### src/rtl/program_loader_if.sv
// rtl/program_loader_if.sv - byte stream and program-memory write bundle for program_loader
//
// Signals:
//   byte_in[7:0]            stream data byte (host -> loader)
//   byte_valid              byte_in is valid (host -> loader)
//   byte_ready              loader accepts byte_in this cycle (loader -> host)
//   data_word[15:0]         assembled word (loader -> program memory / CPU data_in)
//   word_addr[ADDR_W-1:0]   write address for data_word (loader -> program memory)
//   word_we                 one-cycle write strobe (loader -> program memory)
// Modports:
//   master  host / memory side
//   slave   loader side
interface program_loader_if #(
    parameter int ADDR_W = 4
);
    logic [7:0]        byte_in;
    logic              byte_valid;
    logic              byte_ready;
    logic [15:0]       data_word;
    logic [ADDR_W-1:0] word_addr;
    logic              word_we;

    modport master (
        output byte_in, byte_valid,
        input  byte_ready, data_word, word_addr, word_we
    );

    modport slave (
        input  byte_in, byte_valid,
        output byte_ready, data_word, word_addr, word_we
    );
endinterface

### src/rtl/program_loader.sv
// rtl/program_loader.sv - loads a byte-streamed image into program memory while holding the CPU in reset
//
// Ports:
//   clk        system clock, rising edge
//   clear      asynchronous active-high reset
//   start      single-cycle pulse that begins a load (ignored unless idle)
//   bus        program_loader_if.slave: byte stream in, word write out
//   cpu_clear  holds the CPU in reset (active-high)
//   busy       load in progress
//   done       one-cycle pulse on a successful load
//   error      sticky error flag, cleared by the next start
// Stream format: N, then N words high byte first.
// Optional macro LOADER_CHECKSUM_EN: one trailing byte equal to the modulo-256
// sum of N and every payload byte; a mismatch ends the load in ERR.
module program_loader #(
    parameter int ADDR_W = 4,
    parameter int DEPTH  = 16
) (
    input  logic             clk,
    input  logic             clear,
    input  logic             start,
    program_loader_if.slave  bus,
    output logic             cpu_clear,
    output logic             busy,
    output logic             done,
    output logic             error
);
    // One extra bit so that N == 2**ADDR_W does not wrap before the compare.
    localparam int IW = ADDR_W + 1;

    typedef enum logic [2:0] {
        IDLE,
        GET_CNT,
        GET_HI,
        GET_LO,
        WRITE,
`ifdef LOADER_CHECKSUM_EN
        GET_SUM,
`endif
        RELEASE,
        ERR
    } state_t;

    // Where the FSM goes once the last word (or an empty image) is done.
`ifdef LOADER_CHECKSUM_EN
    localparam state_t END_ST = GET_SUM;
`else
    localparam state_t END_ST = RELEASE;
`endif

    state_t        state_q;
    state_t        state_d;
    logic [IW-1:0] index;
    logic [IW-1:0] count;
    logic [7:0]    hi;
    logic          fire;
    logic          last_word;
    logic          too_big;
`ifdef LOADER_CHECKSUM_EN
    logic [7:0]    sum;
`endif

    assign fire      = bus.byte_valid && bus.byte_ready;
    assign last_word = (index + IW'(1)) == count;
    assign too_big   = {24'd0, bus.byte_in} > 32'(DEPTH);

    // State register
    always_ff @(posedge clk or posedge clear) begin
        if (clear) state_q <= IDLE;
        else       state_q <= state_d;
    end

    // Next-state logic
    always_comb begin
        state_d = state_q;
        case (state_q)
            IDLE:    if (start) state_d = GET_CNT;
            GET_CNT: if (fire) begin
                if (bus.byte_in == 8'd0) state_d = END_ST;
                else if (too_big)        state_d = ERR;
                else                     state_d = GET_HI;
            end
            GET_HI:  if (fire) state_d = GET_LO;
            GET_LO:  if (fire) state_d = WRITE;
            WRITE:   state_d = last_word ? END_ST : GET_HI;
`ifdef LOADER_CHECKSUM_EN
            GET_SUM: if (fire) state_d = (bus.byte_in == sum) ? RELEASE : ERR;
`endif
            RELEASE: state_d = IDLE;
            ERR:     state_d = IDLE;
            default: state_d = IDLE;
        endcase
    end

    // Output decode (pure function of the registered state)
    always_comb begin
        bus.byte_ready = 1'b0;
        bus.word_we    = 1'b0;
        done           = 1'b0;
        busy           = 1'b0;
        case (state_q)
            GET_CNT, GET_HI, GET_LO: begin
                bus.byte_ready = 1'b1;
                busy           = 1'b1;
            end
`ifdef LOADER_CHECKSUM_EN
            GET_SUM: begin
                bus.byte_ready = 1'b1;
                busy           = 1'b1;
            end
`endif
            WRITE: begin
                bus.word_we = 1'b1;
                busy        = 1'b1;
            end
            RELEASE: done = 1'b1;
            default: ;
        endcase
    end

    // Datapath and sticky flags
    always_ff @(posedge clk or posedge clear) begin
        if (clear) begin
            index         <= '0;
            count         <= '0;
            hi            <= 8'd0;
            bus.data_word <= 16'd0;
            bus.word_addr <= '0;
            cpu_clear     <= 1'b1;
            error         <= 1'b0;
`ifdef LOADER_CHECKSUM_EN
            sum           <= 8'd0;
`endif
        end else begin
            if (state_q == IDLE && start) begin
                index     <= '0;
                cpu_clear <= 1'b1;
                error     <= 1'b0;
`ifdef LOADER_CHECKSUM_EN
                sum       <= 8'd0;
`endif
            end
            // cpu_clear drops on the edge that leaves RELEASE.
            if (state_q == RELEASE) cpu_clear <= 1'b0;
            if (state_d == ERR)     error     <= 1'b1;
            if (fire && state_q == GET_CNT) count <= IW'(bus.byte_in);
            if (fire && state_q == GET_HI)  hi    <= bus.byte_in;
            // Word and address are captured as WRITE is entered and then
            // held until the next word completes.
            if (fire && state_q == GET_LO) begin
                bus.data_word <= {hi, bus.byte_in};
                bus.word_addr <= index[ADDR_W-1:0];
            end
            if (state_q == WRITE) index <= index + IW'(1);
`ifdef LOADER_CHECKSUM_EN
            if (fire && (state_q == GET_CNT || state_q == GET_HI || state_q == GET_LO))
                sum <= sum + bus.byte_in;
`endif
        end
    end
endmodule

### src/flat_wrapper.sv
// flat-port wrapper written by rule: the top's interface ports become plain ports
module program_loader_flat 
#(
    parameter int ADDR_W = 4,
    parameter int DEPTH  = 16
)
  (clk, clear, start, cpu_clear, busy, done, error, bus_byte_in, bus_byte_valid, bus_byte_ready, bus_data_word, bus_word_addr, bus_word_we);
  program_loader_if #(.ADDR_W(ADDR_W)) bus_i ();
  input  logic clk;
  input  logic clear;
  input  logic start;
  output logic cpu_clear;
  output logic busy;
  output logic done;
  output logic error;
  input wire logic [$bits(bus_i.byte_in)-1:0] bus_byte_in;
  input wire logic [$bits(bus_i.byte_valid)-1:0] bus_byte_valid;
  output wire logic [$bits(bus_i.byte_ready)-1:0] bus_byte_ready;
  output wire logic [$bits(bus_i.data_word)-1:0] bus_data_word;
  output wire logic [$bits(bus_i.word_addr)-1:0] bus_word_addr;
  output wire logic [$bits(bus_i.word_we)-1:0] bus_word_we;
  assign bus_i.byte_in = bus_byte_in;
  assign bus_i.byte_valid = bus_byte_valid;
  assign bus_byte_ready = bus_i.byte_ready;
  assign bus_data_word = bus_i.data_word;
  assign bus_word_addr = bus_i.word_addr;
  assign bus_word_we = bus_i.word_we;
  program_loader #(.ADDR_W(ADDR_W), .DEPTH(DEPTH)) u_core (.clk(clk), .clear(clear), .start(start), .bus(bus_i), .cpu_clear(cpu_clear), .busy(busy), .done(done), .error(error));
endmodule
### config.mk
export PLATFORM = ihp-sg13g2
export DESIGN_NAME = program_loader_flat
export DESIGN_NICKNAME = d
export VERILOG_FILES = /design/src/rtl/program_loader_if.sv /design/src/rtl/program_loader.sv /design/src/flat_wrapper.sv
export SDC_FILE = /design/constraint.sdc
export NUM_CORES = 1
export LEC_CHECK = 0
export BUFFER_PORTS_ARGS = -buffer_cell sg13g2_buf_2
export CAP_MARGIN = 20
export CORE_ASPECT_RATIO = 0.8
export CORE_MARGIN = 25
export CORE_UTILIZATION = 59
export CTS_CLUSTER_DIAMETER = 80
export DETAILED_ROUTE_END_ITERATION = 12
export PLACE_DENSITY = 0.92
export SYNTH_ARGS = -nofsm -noshare
export SYNTH_HDL_FRONTEND = slang
export SYNTH_SLANG_ARGS = --single-unit
export TNS_END_PERCENT = 1
### constraint.sdc
create_clock -name clk -period 3.21 [get_ports clk]
set_input_delay 0.642 -clock clk [delete_from_list [all_inputs] [get_ports clk]]
set_output_delay 0.642 -clock clk [all_outputs]
set_load 0.02 [all_outputs]
* Yosys cells after proc, flatten, opt, wreduce, memory -nomap -nowiden
Index checks and enable logic that the tools add are counted.
** Word-level totals
- Register bits after elaboration :: 43
- Input port bits :: 12
- Output and inout port bits :: 26
- Word-level logic and storage cells :: 47
** Cells by class
- $add $sub $neg :: 1
- $lt $le $gt $ge :: 1
- Eq/ne operators :: 7
- Muxes and demuxes :: 18
- Reduce and logical (&&, ||, !) cells :: 12
** Operators with widths (count)
- 3-bit 2-to-1 mux :: 7
- 3-bit case mux with 5 select lines :: 1
- 5-bit 2-to-1 mux :: 2
- 3-bit == test, second input constant :: 3
- 8-bit by 5-bit > comparator with 1-bit output, second input constant :: 1
- 8-bit logical NOT :: 1
- 1-bit 2-to-1 mux :: 8
- 3-bit by 2-bit == test with 1-bit output, second input constant :: 2
- 2-bit nonzero test :: 3
- 5-bit by 1-bit adder with 5-bit output, second input constant :: 1
- 5-bit == test :: 1
- 1-bit logical AND :: 5
- 4-bit OR reduction :: 1
- 3-bit by 1-bit == test with 1-bit output, second input constant :: 1
- 3-bit logical NOT :: 1
- 3-bit OR reduction :: 1

* Logic depth before layout (Yosys ltp)
Gate-level depths: netlist of run 1.
- Word-level depth :: 8
- Gate-level depth with buffers :: 6
- Gate-level depth less buffers :: 5

* Worst setup path after synthesis of run 1
OpenSTA, ideal clock, no wires.
- Path kind :: input port to flip-flop
- Start :: in bus_byte_valid
- End :: reg u_core.bus.word_addr[1] (netlist name)
- Library setup time :: 123 ps
- Arrival :: 1282 ps
- Data required time :: 3087 ps
- Path slack :: 1805 ps
- Cell stages on the path :: 5
- Path buffers :: 1
- Cell sequence :: nor2b_1 nand2_1 nor2_2 buf_2 mux2_2
** Between the ends
- Word-level cells in the longest chain between the ends :: 2
** RTL lines
- from (decl) :: line flat_wrapper.sv:17 : input wire logic [$bits(bus_i.byte_valid)-1:0] bus_byte_valid;
- 1-bit logical AND :: line program_loader.sv:63 : assign fire = bus.byte_valid && bus.byte_ready;
- 1-bit logical AND :: line program_loader.sv:150 : if (fire && state_q == GET_LO) begin
Every way passes these cells.
A chain may end at the register's enable or synchronous reset.

* Worst setup path in the final report of run 1
- Start :: in bus_byte_valid
- End :: reg u_core.bus.word_addr[1] (netlist name)
** Between the ends
- Word-level cells in the longest chain between the ends :: 2
** RTL lines (line)
- 1-bit logical AND :: program_loader.sv:63
- 1-bit logical AND :: program_loader.sv:150
Every way passes these cells.

==> run summary, run 1 <==
The placed wire-length estimate after detailed placement came out at 4723 um. The maximum vdd ir drop came out at between 4 and 5 mV. The overall overflow remaining after global route came out at 0. The number of buffers and inverters on the critical path is 3. Walking the worst path, the cells encountered are buf_2 -> nor2b_1 -> nand2_1 -> nor2_2 -> buf_1 -> buf_1 -> mux2_2.

The flow ran to the end, and the final reports show no timing, DRC or antenna violations. The post-route clock period utilization came out at between 50% and 60%. The final standard cell utilization of the core is between 60% and 70%. The max-fanout violation count came out at 0. The total of endpoints with negative setup slack in the final report is 0. The final layout contains routed wiring with a total length of slightly below 6000 um. The tool flagged a number of max-cap violations equal to 0. The number of DRC violations after detailed routing is 0. The area growth from synthesis to layout is 12.90%. The number of setup buffers added after CTS is 0. The power share of the clock group came out at ~11%. The achievable frequency is approximately 0.56 GHz.

The data arrival time of the critical path is roughly 1.9 ns. The launching element type of the critical path is an input port. Counting the buffers created by CTS gives 9.

In this run the mean area of a mapped cell was roughly 22 um^2. The number of nets produced by synthesis came out at between 150 and 200. In this run the tightest slew margin relative to its limit is about nine tenths.

The most common cell type on the critical path is buf_1. The hold buffer count at cts came out at 0. In this run the deepest clock path goes through 2 buffers.

The sequential fraction of design power came out at around three fifths. The die extent in x is 137.2 um. The area inside the core boundary came out at 5879 um^2.

Summing the areas of all and, or, nand and nor instances in the mapped netlist gives a little over a tenth of the synthesized area. In this design, the stage delay of the slowest critical-path cell is around 0.26 ns. The count of final hold-check violations is 0.

The transition time at the pin with the least slew margin came out at ~0.26 ns. The clock reaches the later pin of the worst-skew pair after between 0.2 and 0.25 ns. The path type of the worst min-delay path is flip-flop to flip-flop. Cells with a size suffix above 1 make up approximately 23% of the layout. The wire length per cell came out at around 27 um. The standard-cell row count came out at 18. The repair_antennas step left the layout with diodes totalling 0.

The slowest stage cell on the critical path is buf_1. The XOR/XNOR share of the synthesized area is 2.023%. The area of the die came out at 16430 um^2. The compound-gate portion of the synthesized area is under 10%. The first-pass GRT wire length is around 9600 um. The quantity of I/O buffers inserted on ports came out at 37.

The number of distinct standard cells referenced by the synthesized netlist came out at 29. The pin count of the biggest net entering global routing is 9. The library cell used most frequently in the layout, excluding fill and tap cells, is dfrbpq_1. In the routed layout, each cell is associated on average with a via count of between 6 and 7.

Summing every instance area after synthesis gives 3587 um^2. In the layout the commonest cells are dfrbpq_1 (43), buf_2 (37), mux2_1 (32). The final count of pins violating max slew came out at 0.

The setup total negative slack came out at 0 ns. In the global route stage, overall resource usage came out at about 5.2%. The initial antenna violation count is 0. Net switching is around a quarter of the power. The flow inserted 0 tap cells. The combinational family with the most area after synthesis is multiplexers. The sort of element at the end of the critical path is a flip-flop. The number of gates resized after cts came out at 0. The first-pass iteration count of the detailed router is 4.

The die span in y is about 120 um. On the critical path the largest part of the delay comes from buffers and inverters. The worst clock skew on the final layout is roughly 0.0035 ns. The number of global-route vias before repair is around 1500. The sequential-to-total area share from yosys stat is a little under 60%. The leakage power total came out at 0.1377 uW.

The congestion estimate from routability-driven global placement came to 0.5101. The worst path required time came out at between 3 and 4 ns. The shortest clock period the worst path allows after layout is ~1.8 ns.

The switching power summed over all nets is between 500 and 600 uW. The portion of synthesized area spent on multiplexers is around 17%. The H-tree was split into 3 levels. The total number of clock tree sinks is 43. After the first detailed-routing iteration, the DRC count stood at 85. The largest fanout of any net on the critical path is 8. The total power per unit cell area is 482.5 nW/um^2. The critical path in this run is classified as input port to flip-flop. The remaining antenna violation count after routing is 0. The flip-flop and latch count after synthesis is 43. The root buffer cell is buf_4. The clock-pin transition on the worst setup and hold timing paths is roughly 0.040 ns. The count of warnings emitted by yosys came out at 1. The total number of vias came out at between 1000 and 1500. The starting utilization of the core area came out at 61.02%. The total I/O pin count came out at 38.

Setup repair after global routing left no endpoint under its margin. TritonCTS built the clock tree. The number of nets in the layout came out at about 230. The internal power of the cells totals between 1000 and 1500 uW. Combinational logic is responsible for 29.1% of the overall power.

The number of standard cells after synthesis came out at 164.
==> per-stage QoR <==
step,worst slack [ns],area (um^2),hold slack [ns],instances,power [uW]
6_report,1.419,4050,0.2966,219,1954
5_1_grt,1.322,4050,0.3197,219,2069
4_1_cts,1.432,4050,0.2986,219,1977
3_5_place_dp,1.191,3892,0.2851,205,1757
3_3_place_gp,1.265,3892,0.2810,205,1729
2_1_floorplan,1.610,3587,0.2722,164,1571
==> cell families (layout without fill, tap and decap cells) <==
group,Yosys count,in the layout
AOI/OAI and AO/OA,24,24
xor gates and xnor gates,5,5
buffers and inverters,17,72
DFF,43,43
muxes,33,33
and+or+nand+nor,42,42
==> path summary, 6_finish.rpt <==
path                                             start  depth (start not counted)                                   to  slack [ns]
max                                     bus_byte_valid                          7  u_core.bus.word_addr[1]$_DFFE_PP0P_        1.42
min                        u_core.index[0]$_DFFE_PP0P_                          1          u_core.index[0]$_DFFE_PP0P_        0.30
max reg2reg                u_core.state_q[2]$_DFF_PP0_                          6  u_core.bus.word_addr[1]$_DFFE_PP0P_        1.66
min reg2reg                u_core.index[0]$_DFFE_PP0P_                          1          u_core.index[0]$_DFFE_PP0P_        0.30
max in group asynchronous                        clear                          5  u_core.bus.data_word[9]$_DFFE_PP0P_        1.84
min in group asynchronous                        clear                          2          u_core.index[4]$_DFFE_PP0P_        0.71
==> registers in the layout (all words and copies together), names as in the netlist <==
signal                count
u_core.bus.data_word     16
u_core.bus.word_addr      4
u_core.count              5
u_core.cpu_clear          1
u_core.error              1
u_core.hi                 8
u_core.index              5
u_core.state_q            3
==> worst reg2reg max path, stage by stage, from the launching register on <==
cell and delay, ns:
dfrbpq_1 0.25, nor2b_1 0.14, nand2_1 0.12, nor2_2 0.19, buf_1 0.25, buf_1 0.26, mux2_2 0.23
==> synth_stat cells <==
cell	count	area share [%]
nor2_2	2	0.61
inv_1	10	1.5
nand3b_1	1	0.35
and2_1	4	1.0
nor2b_1	3	0.76
nor4_2	1	0.61
nand4_1	2	0.61
nand2_1	8	1.6
mux2_1	32	16
nor4_1	3	0.91
a21o_1	3	1.1
xnor2_1	4	1.6
o21ai_1	11	2.8
mux2_2	1	0.56
or2_1	1	0.25
buf_8	1	0.66
a21oi_1	3	0.76
nor3_1	5	1.3
a221oi_1	2	0.81
a22oi_1	5	1.5
buf_1	2	0.40
nand2b_1	6	1.5
buf_16	1	1.3
or4_1	1	0.40
xor2_1	1	0.40
dfrbpq_1	43	59
nor2_1	4	0.81
buf_2	3	0.76
nand3_1	1	0.25
==> per-layer routing <==
metal | global-route usage [%] | vias up | wire length (um)
Metal1 | - | 722 | -
Metal2 | 12.48 | 581 | 2990
Metal3 | 8.781 | 27 | 2851
Metal4 | 0 | 0 | 127
Metal5 | 0 | - | 0
==> power by group through the flow <==
stage                     clock (uW)  sequential (uW)  combinational [uW]
final                            223             1160                 569
after global routing             251             1190                 629
after CTS                        229             1170                 581
after detailed placement           0             1180                 581
after global placement             0             1170                 562
after floorplan                    0             1210                 364
==> final cells by class <==
type / count / area [um^2]
Multi-Input combinational cell: 104 / 1315
Fill cell: 275 / 1829
Sequential cell: 43 / 2107
Timing Repair Buffer: 48 / 415.5
Inverter: 10 / 54.43
Clock buffer: 9 / 130.6
Clock inverter: 5 / 27.22
Note: power is estimated with default switching activity, not from simulation.
==> run 2: changes to the inputs <==
--- a/config.mk
+++ b/config.mk
@@ -9,10 +9,10 @@
 export CAP_MARGIN = 20
 export CORE_ASPECT_RATIO = 0.8
 export CORE_MARGIN = 25
-export CORE_UTILIZATION = 59
+export CORE_UTILIZATION = 55
 export CTS_CLUSTER_DIAMETER = 80
 export DETAILED_ROUTE_END_ITERATION = 12
-export PLACE_DENSITY = 0.92
+export PLACE_DENSITY = 0.87
 export SYNTH_ARGS = -nofsm -noshare
 export SYNTH_HDL_FRONTEND = slang
 export SYNTH_SLANG_ARGS = --single-unit
==> constraint.sdc (replaced) <==
create_clock -name clk -period 1.65 [get_ports clk]
set_input_delay 0.33 -clock clk [delete_from_list [all_inputs] [get_ports clk]]
set_output_delay 0.33 -clock clk [all_outputs]
set_load 0.02 [all_outputs]
==> run 2 against run 1 <==
Critical path depth shrank 3. Sequential share of layout area shrank 0.35 points. Via count up 6.5%. Flip-flop and latch count stayed put. Clock skew rose by 0.0029 ns. Register-to-register slack got worse by 1.3 ns. Setup slack got worse by 1.0 ns. First-iteration DRC count increased by 84%.
==> run summary, run 2 (synthesis gave the netlist of run 1 again) <==
The die span in y is 122.2 um (+2.1%). The worst-case register-to-register setup slack is 0.41 ns (-1.25 ns). The clock-pin transition on the worst setup and hold timing paths came out at 0.05 ns (about the same). The worst hold path begins at u_core.cpu_clear$_DFFE_PP1P_. The total of endpoints with negative setup slack in the final report came out at 0 (unchanged). The count of final hold-check violations is 0 (unchanged). The most common cell after layout, fill and taps aside is dfrbpq_1.

TritonCTS built the clock tree. Dividing the final minimum period by the clock period gives between 70% and 80%. Setup repair after global routing left no endpoint under its margin. The share of cells above drive strength 1 came out at 24.09% (+1.3 points). The overall overflow remaining after global route came out at 0 (unchanged). The Metal2 track utilization from global routing came out at 12.68% (+0.20 points). The clock buffer count from CTS is 9 (unchanged). The total power per unit cell area came out at 940.2 nW/um^2 (+95%). The worst setup path is launched from a flip-flop.

The total number of vias came to 1417 (+6.5%). The number of DRC violations after detailed routing is 0 (unchanged). The maximum buffer depth of the clock tree is 2 (unchanged). The first-pass GRT wire length was 9885 um (+3.2%). The max-fanout violation count came out at 0 (unchanged). The routability-driven placement congestion ratio is 0.5313 (+4.2%). The end point of the worst hold path is u_core.cpu_clear$_DFFE_PP1P_.

The final count of pins violating max slew was 0 (unchanged). The achievable frequency came out at just under 0.8 GHz. The antenna diode count is 0 (unchanged). The worst hold path belongs to the class flip-flop to flip-flop. The most used routing layer is Metal2. The hold buffer count at cts came out at 0 (unchanged). The leakage power total came out at 0.1528 uW (+11%). The starting utilization of the core area came to 58.73% (-2.3 points). In the layout the commonest cells are dfrbpq_1 (43), buf_2 (39), mux2_1 (32).

The final-layout worst hold slack came out at 0.3078 ns (+0.01123 ns). The placed wire-length estimate after detailed placement is 4963 um (+5.1%). The number of nets in the layout came out at 229 (+0.44%). The critical path starts at u_core.state_q[0]$_DFF_PP0_. The total chip power is 3833 uW (+96%). The wire length per cell came out at 28.53 um (+4.7%). The tightest slew margin relative to the limit is 89.10% (-0.56 points). The data arrival time of the critical path was 0.95 ns (-0.95 ns).

The maximum vdd ir drop came to 4.661 mV (+11%). The CTS H-tree depth is 3 (unchanged). The depth of the most critical reg-to-reg path came out at 5 (-1). The pin count of the biggest net entering global routing is 9 (unchanged). The first-pass iteration count of the detailed router came to 4 (unchanged). The worst setup path is of the flip-flop to output pin kind.

In this run the clock root is driven by a buf_4. The capturing point of the worst reg2reg path is u_core.bus.word_addr[1]$_DFFE_PP0P_. The largest registers in the layout are u_core.bus.data_word x16, u_core.hi x8. The worst clock skew on the final layout came out at 0.006376 ns (+0.002900 ns). The count of routing violations after the opening detailed-route iteration is 156 (+84%). The setup total negative slack is 0 ns (unchanged). The clock network latency to the later pin of the worst-skew pair is 0.23 ns (about the same). The final wirelength is 6277 um (+5.2%). The count of inserted tapcells is 0 (unchanged).

The flow ran to the end, and the final reports show no timing, DRC or antenna violations. The ratio of routed vias to standard cells is 6.441 (+6.1%). The area added between synthesis and finish came out at 13.66%. The worst setup path is captured at an output pin.

The standard-cell row count is 18 (unchanged). The total routing resource utilization after global routing is 5.421% (+0.22 points). The initial antenna violation count is 0 (unchanged). The transition time at the pin with the least slew margin came out at 0.2733 ns (+0.01400 ns).

The number of global-route vias before repair came out at 1455 (+0.21%). The shortest clock period the worst path allows after layout is roughly 1.3 ns. The quantity of I/O buffers inserted on ports came out at 37 (unchanged).

The area inside the core boundary is 6107 um^2 (+3.9%). The worst path required time came out at 1.32 ns (-2.00 ns). The remaining antenna violation count after routing is 0 (unchanged).

The startpoint of the most critical register-to-register path is u_core.state_q[2]$_DFF_PP0_. The register name with the most flops is u_core.bus.data_word. The area of the die came out at 17150 um^2 (+4.4%).

The largest fanout of any net on the critical path came out at 7 (-1). The number of buffers added for setup after CTS is 0 (unchanged). The total number of clock tree sinks came out at 43 (unchanged). The number of flip-flops in the largest register is 16 (unchanged).

The max-capacitance violation count came out at 0 (unchanged). The die extent in x is 140.3 um (+2.3%). The Metal4 track demand over resource came out at 0.05612% (+0.056 points). The number of gates resized after cts was 0 (unchanged). The global routing Metal3 resource utilization is 9.367% (+0.59 points). The total I/O pin count is 38 (unchanged). The cell depth of the worst min-delay path came out at 2 (+1).
## run 2: cell types whose count changed in the layout (fill, tap and decap cells not counted)
cell   previous run  this run
buf_2            37        39
buf_1            11         9
buf_8             0         1
## run 2: final cells by class
cell class | instances | area (um^2)
sequential | 43 | 2107
fill | 285 | 2030
multi-input combinational | 104 | 1315
timing repair buffer | 49 | 442.7
clock buffer | 9 | 130.6
inverter | 10 | 54.43
clock inverter | 5 | 27.22
## run 2: report_power, final
part | internal, uW | switching [uW]
Sequential | 2050 | 214
Combinational | 554 | 579
Clock | 209 | 224
Total | 2820 | 1020
## run 2: worst max path at each step
stage / end / slack (ns) / depth (start not counted)
5_1_grt: bus_word_we / 0.27 / 4
6_report: bus_word_we / 0.37 / 4
3_5_place_dp: u_core.bus.word_addr[1]$_DFFE_PP0P_ / 0.23 / 6
2_1_floorplan: u_core.bus.data_word[0]$_DFFE_PP0P_ / 0.36 / 1
3_3_place_gp: u_core.bus.word_addr[1]$_DFFE_PP0P_ / 0.32 / 6
4_1_cts: bus_word_we / 0.36 / 4
## run 2: critical path, stage by stage, from the launching register on
cell and delay, ns:
dfrbpq_1 0.24, nor2_1 0.17, nand2_1 0.13, inv_1 0.07
buf_2 0.11
## run 2: metrics by stage
stage / setup slack (ns) / util, % / std cells / instance area [um^2]
2_1_floorplan: 0.3622 / - / 164 / 3587
3_3_place_gp: 0.3205 / 64.17 / 206 / 3919
3_5_place_dp: 0.2298 / 64.17 / 206 / 3919
4_1_cts: 0.3610 / 66.76 / 220 / 4077
5_1_grt: 0.2666 / 66.76 / 220 / 4077
6_report: 0.3743 / 66.76 / 220 / 4077
## run 2: layer usage
metal,vias up,wire [um]
Metal1,720,-
Metal5,-,19
Metal4,2,242
Metal3,48,3125
Metal2,647,2890
==> run 3: changes to the inputs <==
--- a/config.mk
+++ b/config.mk
@@ -5,6 +5,7 @@
 export SDC_FILE = /design/constraint.sdc
 export NUM_CORES = 1
 export LEC_CHECK = 0
+export ABC_AREA = 1
 export BUFFER_PORTS_ARGS = -buffer_cell sg13g2_buf_2
 export CAP_MARGIN = 20
 export CORE_ASPECT_RATIO = 0.8
==> constraint.sdc (replaced) <==
create_clock -name clk -period 1.2 [get_ports clk]
set_input_delay 0.24 -clock clk [delete_from_list [all_inputs] [get_ports clk]]
set_output_delay 0.24 -clock clk [all_outputs]
set_load 0.02 [all_outputs]
==> run 3 against run 2 <==
Clock skew rose by 0.0044 ns. Worst hold slack got worse by 0.10 ns. Largest power group unchanged. Global-route usage increased by 0.10 points. Die area grew 1.6%. Combinational power increased by 34%. Cell area is 5.6% higher. Area after synthesis rose by 2.6%.
==> run summary, run 3 <==
The flow ran to the end, and the final reports show no timing, DRC or antenna violations. The post-route Metal2 wirelength is 3468 um (+20%). The internal power is 3683 uW (+31%). The most common cell in the synthesized netlist is nand2_1. The area taken by flip-flops and latches came out at 2112 um^2 (+0.26%). The most used flip-flop cell after synthesis is dfrbpq_1. STA classifies the critical path endpoint as a flip-flop. The worst-case register-to-register setup slack came out at 0.07 ns (-0.34 ns). The pin count of the biggest net entering global routing came out at 9 (unchanged). The multi-input gate area in the final layout is 1372 um^2 (+4.3%).

The sequential-to-total area share from yosys stat was 57.22% (-1.5 points). The area added between synthesis and finish is 16.95%. The sequential fraction of design power is 58.6% (-0.5 points). The total I/O pin count came out at 38 (unchanged). The CTS H-tree depth came to 3 (unchanged).

The number of flip-flops in the largest register came out at 16 (unchanged). The total chip power came out at 5161 uW (+35%). The clock network latency to the later pin of the worst-skew pair came to 0.23 ns (about the same). The wire length per cell is 23.08 um (-19%). The clock buffer count from CTS is 9 (unchanged).

The depth of the most critical reg-to-reg path came out at 11 (+6). The data arrival time of the critical path was 1.25 ns (+0.30 ns). For this design, the slowest cell found on the critical path is dfrbpq_2. Tracing the worst setup path back leads to its startpoint at u_core.index[0]$_DFFE_PP0P_. The area of the die came to 17430 um^2 (+1.6%). The number of nets produced by synthesis is 240 (+36%). The smallest clock period supported by the final layout is computed as ~1.1 ns.

The power share of the clock group is 12.0% (+0.7 points). For this run, the top clock speed supported by timing is roughly 0.89 GHz. The number of standard cells after synthesis was 228 (+39%). The total number of vias is 1671 (+18%).

The overall overflow remaining after global route was 0 (unchanged). The largest registers in the layout are u_core.bus.data_word x16, u_core.hi x8. The placed wire-length estimate after detailed placement came out at 5371 um (+8.2%). The most common cell type on the critical path is nand2_2. The final count of pins violating max slew came out at 0 (unchanged). The count of routing violations after the opening detailed-route iteration came out at 89 (-43%). The routed length on Metal4 is 127 um (-48%). The startpoint of the most critical register-to-register path is u_core.index[0]$_DFFE_PP0P_.

The launching element type of the critical path is a flip-flop. The number of distinct standard cells referenced by the synthesized netlist came out at 19 (-34%). The transition time at the pin with the least slew margin is 0.2431 ns (-0.03013 ns). The die span in y is 123.2 um (+0.77%). u_core.bus.data_word holds more flip-flops than any other register. The summed instance area of the synthesized netlist came out at 3681 um^2 (+2.6%). The tightest slew margin relative to the limit is 90.30% (+1.2 points). The ratio of routed vias to standard cells was 5.703 (-11%). The count of warnings emitted by yosys came out at 1 (unchanged). The CTS tree is done.

The first-pass GRT wire length is 10880 um (+10%). The leakage power total came out at 0.1376 uW (-10%). The routability-driven placement congestion ratio came out at 0.5155 (-3.0%).

The first-pass iteration count of the detailed router came to 5 (+1). The total power per unit cell area came out at 1199 nW/um^2 (+27%). The average size of a mapped cell is 16.15 um^2 (-26%). The total routing resource utilization after global routing came to 5.525% (+0.10 points). The area share of the largest cell type after synthesis came out at 57.22% (-1.5 points).

The max-fanout violation count was 0 (unchanged). The wire length on Metal3 is 3152 um (+0.86%). Clock tree synthesis selected as its root buffer the cell buf_4. The maximum vdd ir drop is 8.660 mV (+86%).

The share of cells above drive strength 1 came out at 25.26% (+1.2 points). The switching power summed over all nets came out at 1478 uW (+45%). After synthesis, the cell types taking the most area are dfrbpq_1 (57%), nand2_1 (10%), o21ai_1 (7.6%). The fraction of power consumed by combinational cells is 29.3% (-0.3 points).

The top cell types in the final layout, fill and taps aside, are nand2_1 (53), buf_2 (42), dfrbpq_1 (40). The die extent in x is 141.5 um (+0.84%). The count of inserted tapcells came out at 0 (unchanged). The clock-pin transition on the worst setup and hold timing paths was 0.05 ns (about the same).

The number of nets in the layout was 302 (+32%). The largest total area in the synthesized netlist belongs to dfrbpq_1. The timing endpoint of the critical path is u_core.error$_DFFE_PP0P_. The number of buffers and inverters on the critical path is 1 (-1). Setup repair after global routing could not meet its margin everywhere. The total of endpoints with negative setup slack in the final report is 0 (unchanged).

The capturing point of the worst reg2reg path is u_core.error$_DFFE_PP0P_. The max-capacitance violation count is 0 (unchanged). The instance count on the critical path came out at 11 (+7). The final wirelength is 6762 um (+7.7%).

In the synthesized netlist, the cells that appear most often are nand2_1 (53), dfrbpq_1 (43), o21ai_1 (31), inv_1 (29), nand3_1 (17). The worst setup path is of the flip-flop to flip-flop kind. The signal on the critical path passes through nand3_1 -> buf_4 -> nand2_2 -> nand2_2 -> nand2_2 -> nand2_2 -> nor2_2 -> nand3_1 -> nand2_2 -> nand3_1 -> nand2_1. The largest fanout of any net on the critical path is 7 (unchanged). The post-route clock period utilization is a little over nine tenths. The standard-cell row count is 18 (unchanged). The initial antenna violation count came out at 0 (unchanged). The final standard cell count with taps included and fillers excluded is 293 (+33%). The kind of cell with the highest combined delay along the critical path is simple AND/OR/NAND/NOR gates. The count of final hold-check violations was 0 (unchanged). Leaving out fill and tap cells, the most frequent cell in the layout is nand2_1.

The worst clock skew on the final layout came out at 0.01076 ns (+0.004384 ns). The setup total negative slack is 0 ns (unchanged). The maximum cell stage delay along the critical path came to 0.24 ns (about the same). The maximum buffer depth of the clock tree came out at 2 (unchanged). The hold buffer count at cts was 0 (unchanged).

The starting utilization of the core area is 59.64% (+0.91 points). The worst path required time came out at 1.32 ns (about the same). The placed cell count is 277 (+34%). The antenna diode count was 0 (unchanged). The area inside the core boundary came out at 6173 um^2 (+1.1%). The flip-flop and latch count after synthesis came out at 43 (unchanged). The remaining antenna violation count after routing came out at 0 (unchanged). The path class of the tightest hold or removal check is input port to flip-flop.

The fraction of power spent switching nets came out at 28.64% (+2.1 points). The total number of clock tree sinks is 43 (unchanged). The number of DRC violations after detailed routing was 0 (unchanged). The quantity of I/O buffers inserted on ports is 37 (unchanged). The number of global-route vias before repair is 1774 (+22%). The number of fill cells in the layout is 312 (+9.5%).
-- run 3: changes by cell type after synthesis, moves of 4 or more --
cell | previous run | this run
nand2_1 | 8 | 53
a22oi_1 | 5 | 0
nand3_1 | 1 | 17
nand2_2 | 0 | 13
o21ai_1 | 11 | 31
inv_1 | 10 | 29
mux2_1 | 32 | 8
and2_1 | 4 | 0
-- run 3: cell type report --
class | instances | area share (%)
clock buffers | 9 | 3.034
flip-flops and latches | 43 | 49.05
multi-input cells | 150 | 31.86
repair buffers | 57 | 11.72
inverters | 29 | 3.708
clock inverters | 5 | 0.6321
-- run 3: worst min path at each step --
stage                                          endpoint                                 from  cells past startpoint
CTS                            u_core.hi[6]$_DFFE_PP0P_                       bus_byte_in[6]                      3
detailed placement  u_core.bus.data_word[1]$_DFFE_PP0P_  u_core.bus.data_word[1]$_DFFE_PP0P_                      2
global placement    u_core.bus.data_word[0]$_DFFE_PP0P_  u_core.bus.data_word[0]$_DFFE_PP0P_                      2
global route                   u_core.hi[6]$_DFFE_PP0P_                       bus_byte_in[6]                      3
floorplan                      u_core.hi[0]$_DFFE_PP0P_             u_core.hi[0]$_DFFE_PP0P_                      2
finish                         u_core.hi[6]$_DFFE_PP0P_                       bus_byte_in[6]                      3
-- run 3: logic make-up after synthesis --
group / synth area share, %
xor gates and xnor gates: 0.7886
and+or+nand+nor: 23.90
AOI/OAI and AO/OA: 8.625
DFF: 57.22
buffers and inverters: 5.520
muxes: 3.943
-- run 3: worst min-delay path: stages --
cell and delay [ns]:
buf_2 0.06, inv_1 0.04, o21ai_1 0.06
-- run 3: power by group through the flow --
stage | logic [uW] | registers (uW) | clock network, uW
2_1_floorplan | 845 | 3150 | 0
3_3_place_gp | 1490 | 3030 | 0
3_5_place_dp | 1530 | 3040 | 0
4_1_cts | 1540 | 3020 | 630
5_1_grt | 1710 | 3080 | 684
6_report | 1510 | 3030 | 620
-- run 3: repair_timing --
action                                  CTS  global route
setup buffers                             0             2
pin swaps                                 0             3
endpoints found under the setup margin    2             5
gates resized for setup                   1             4
-- run 3: per-layer routing --
metal / part of all wire, % / GRT usage [%]
Metal5: 0.21 / 0
Metal4: 1.9 / 0
Metal3: 47 / 9.651
Metal2: 51 / 12.72
-- run 3: stage by stage --
stage	setup slack [ns]	hold WS, ns	utilization [%]	cell area (um^2)
3_5_place_dp	-0.01023	0.2809	66.70	4117
4_1_cts	-0.01791	0.1973	69.28	4277
6_report	0.07495	0.2059	69.75	4306
3_3_place_gp	0.07411	0.2778	66.70	4117
5_1_grt	-0.02323	0.1977	69.75	4306
2_1_floorplan	0.002232	0.2676	-	3681
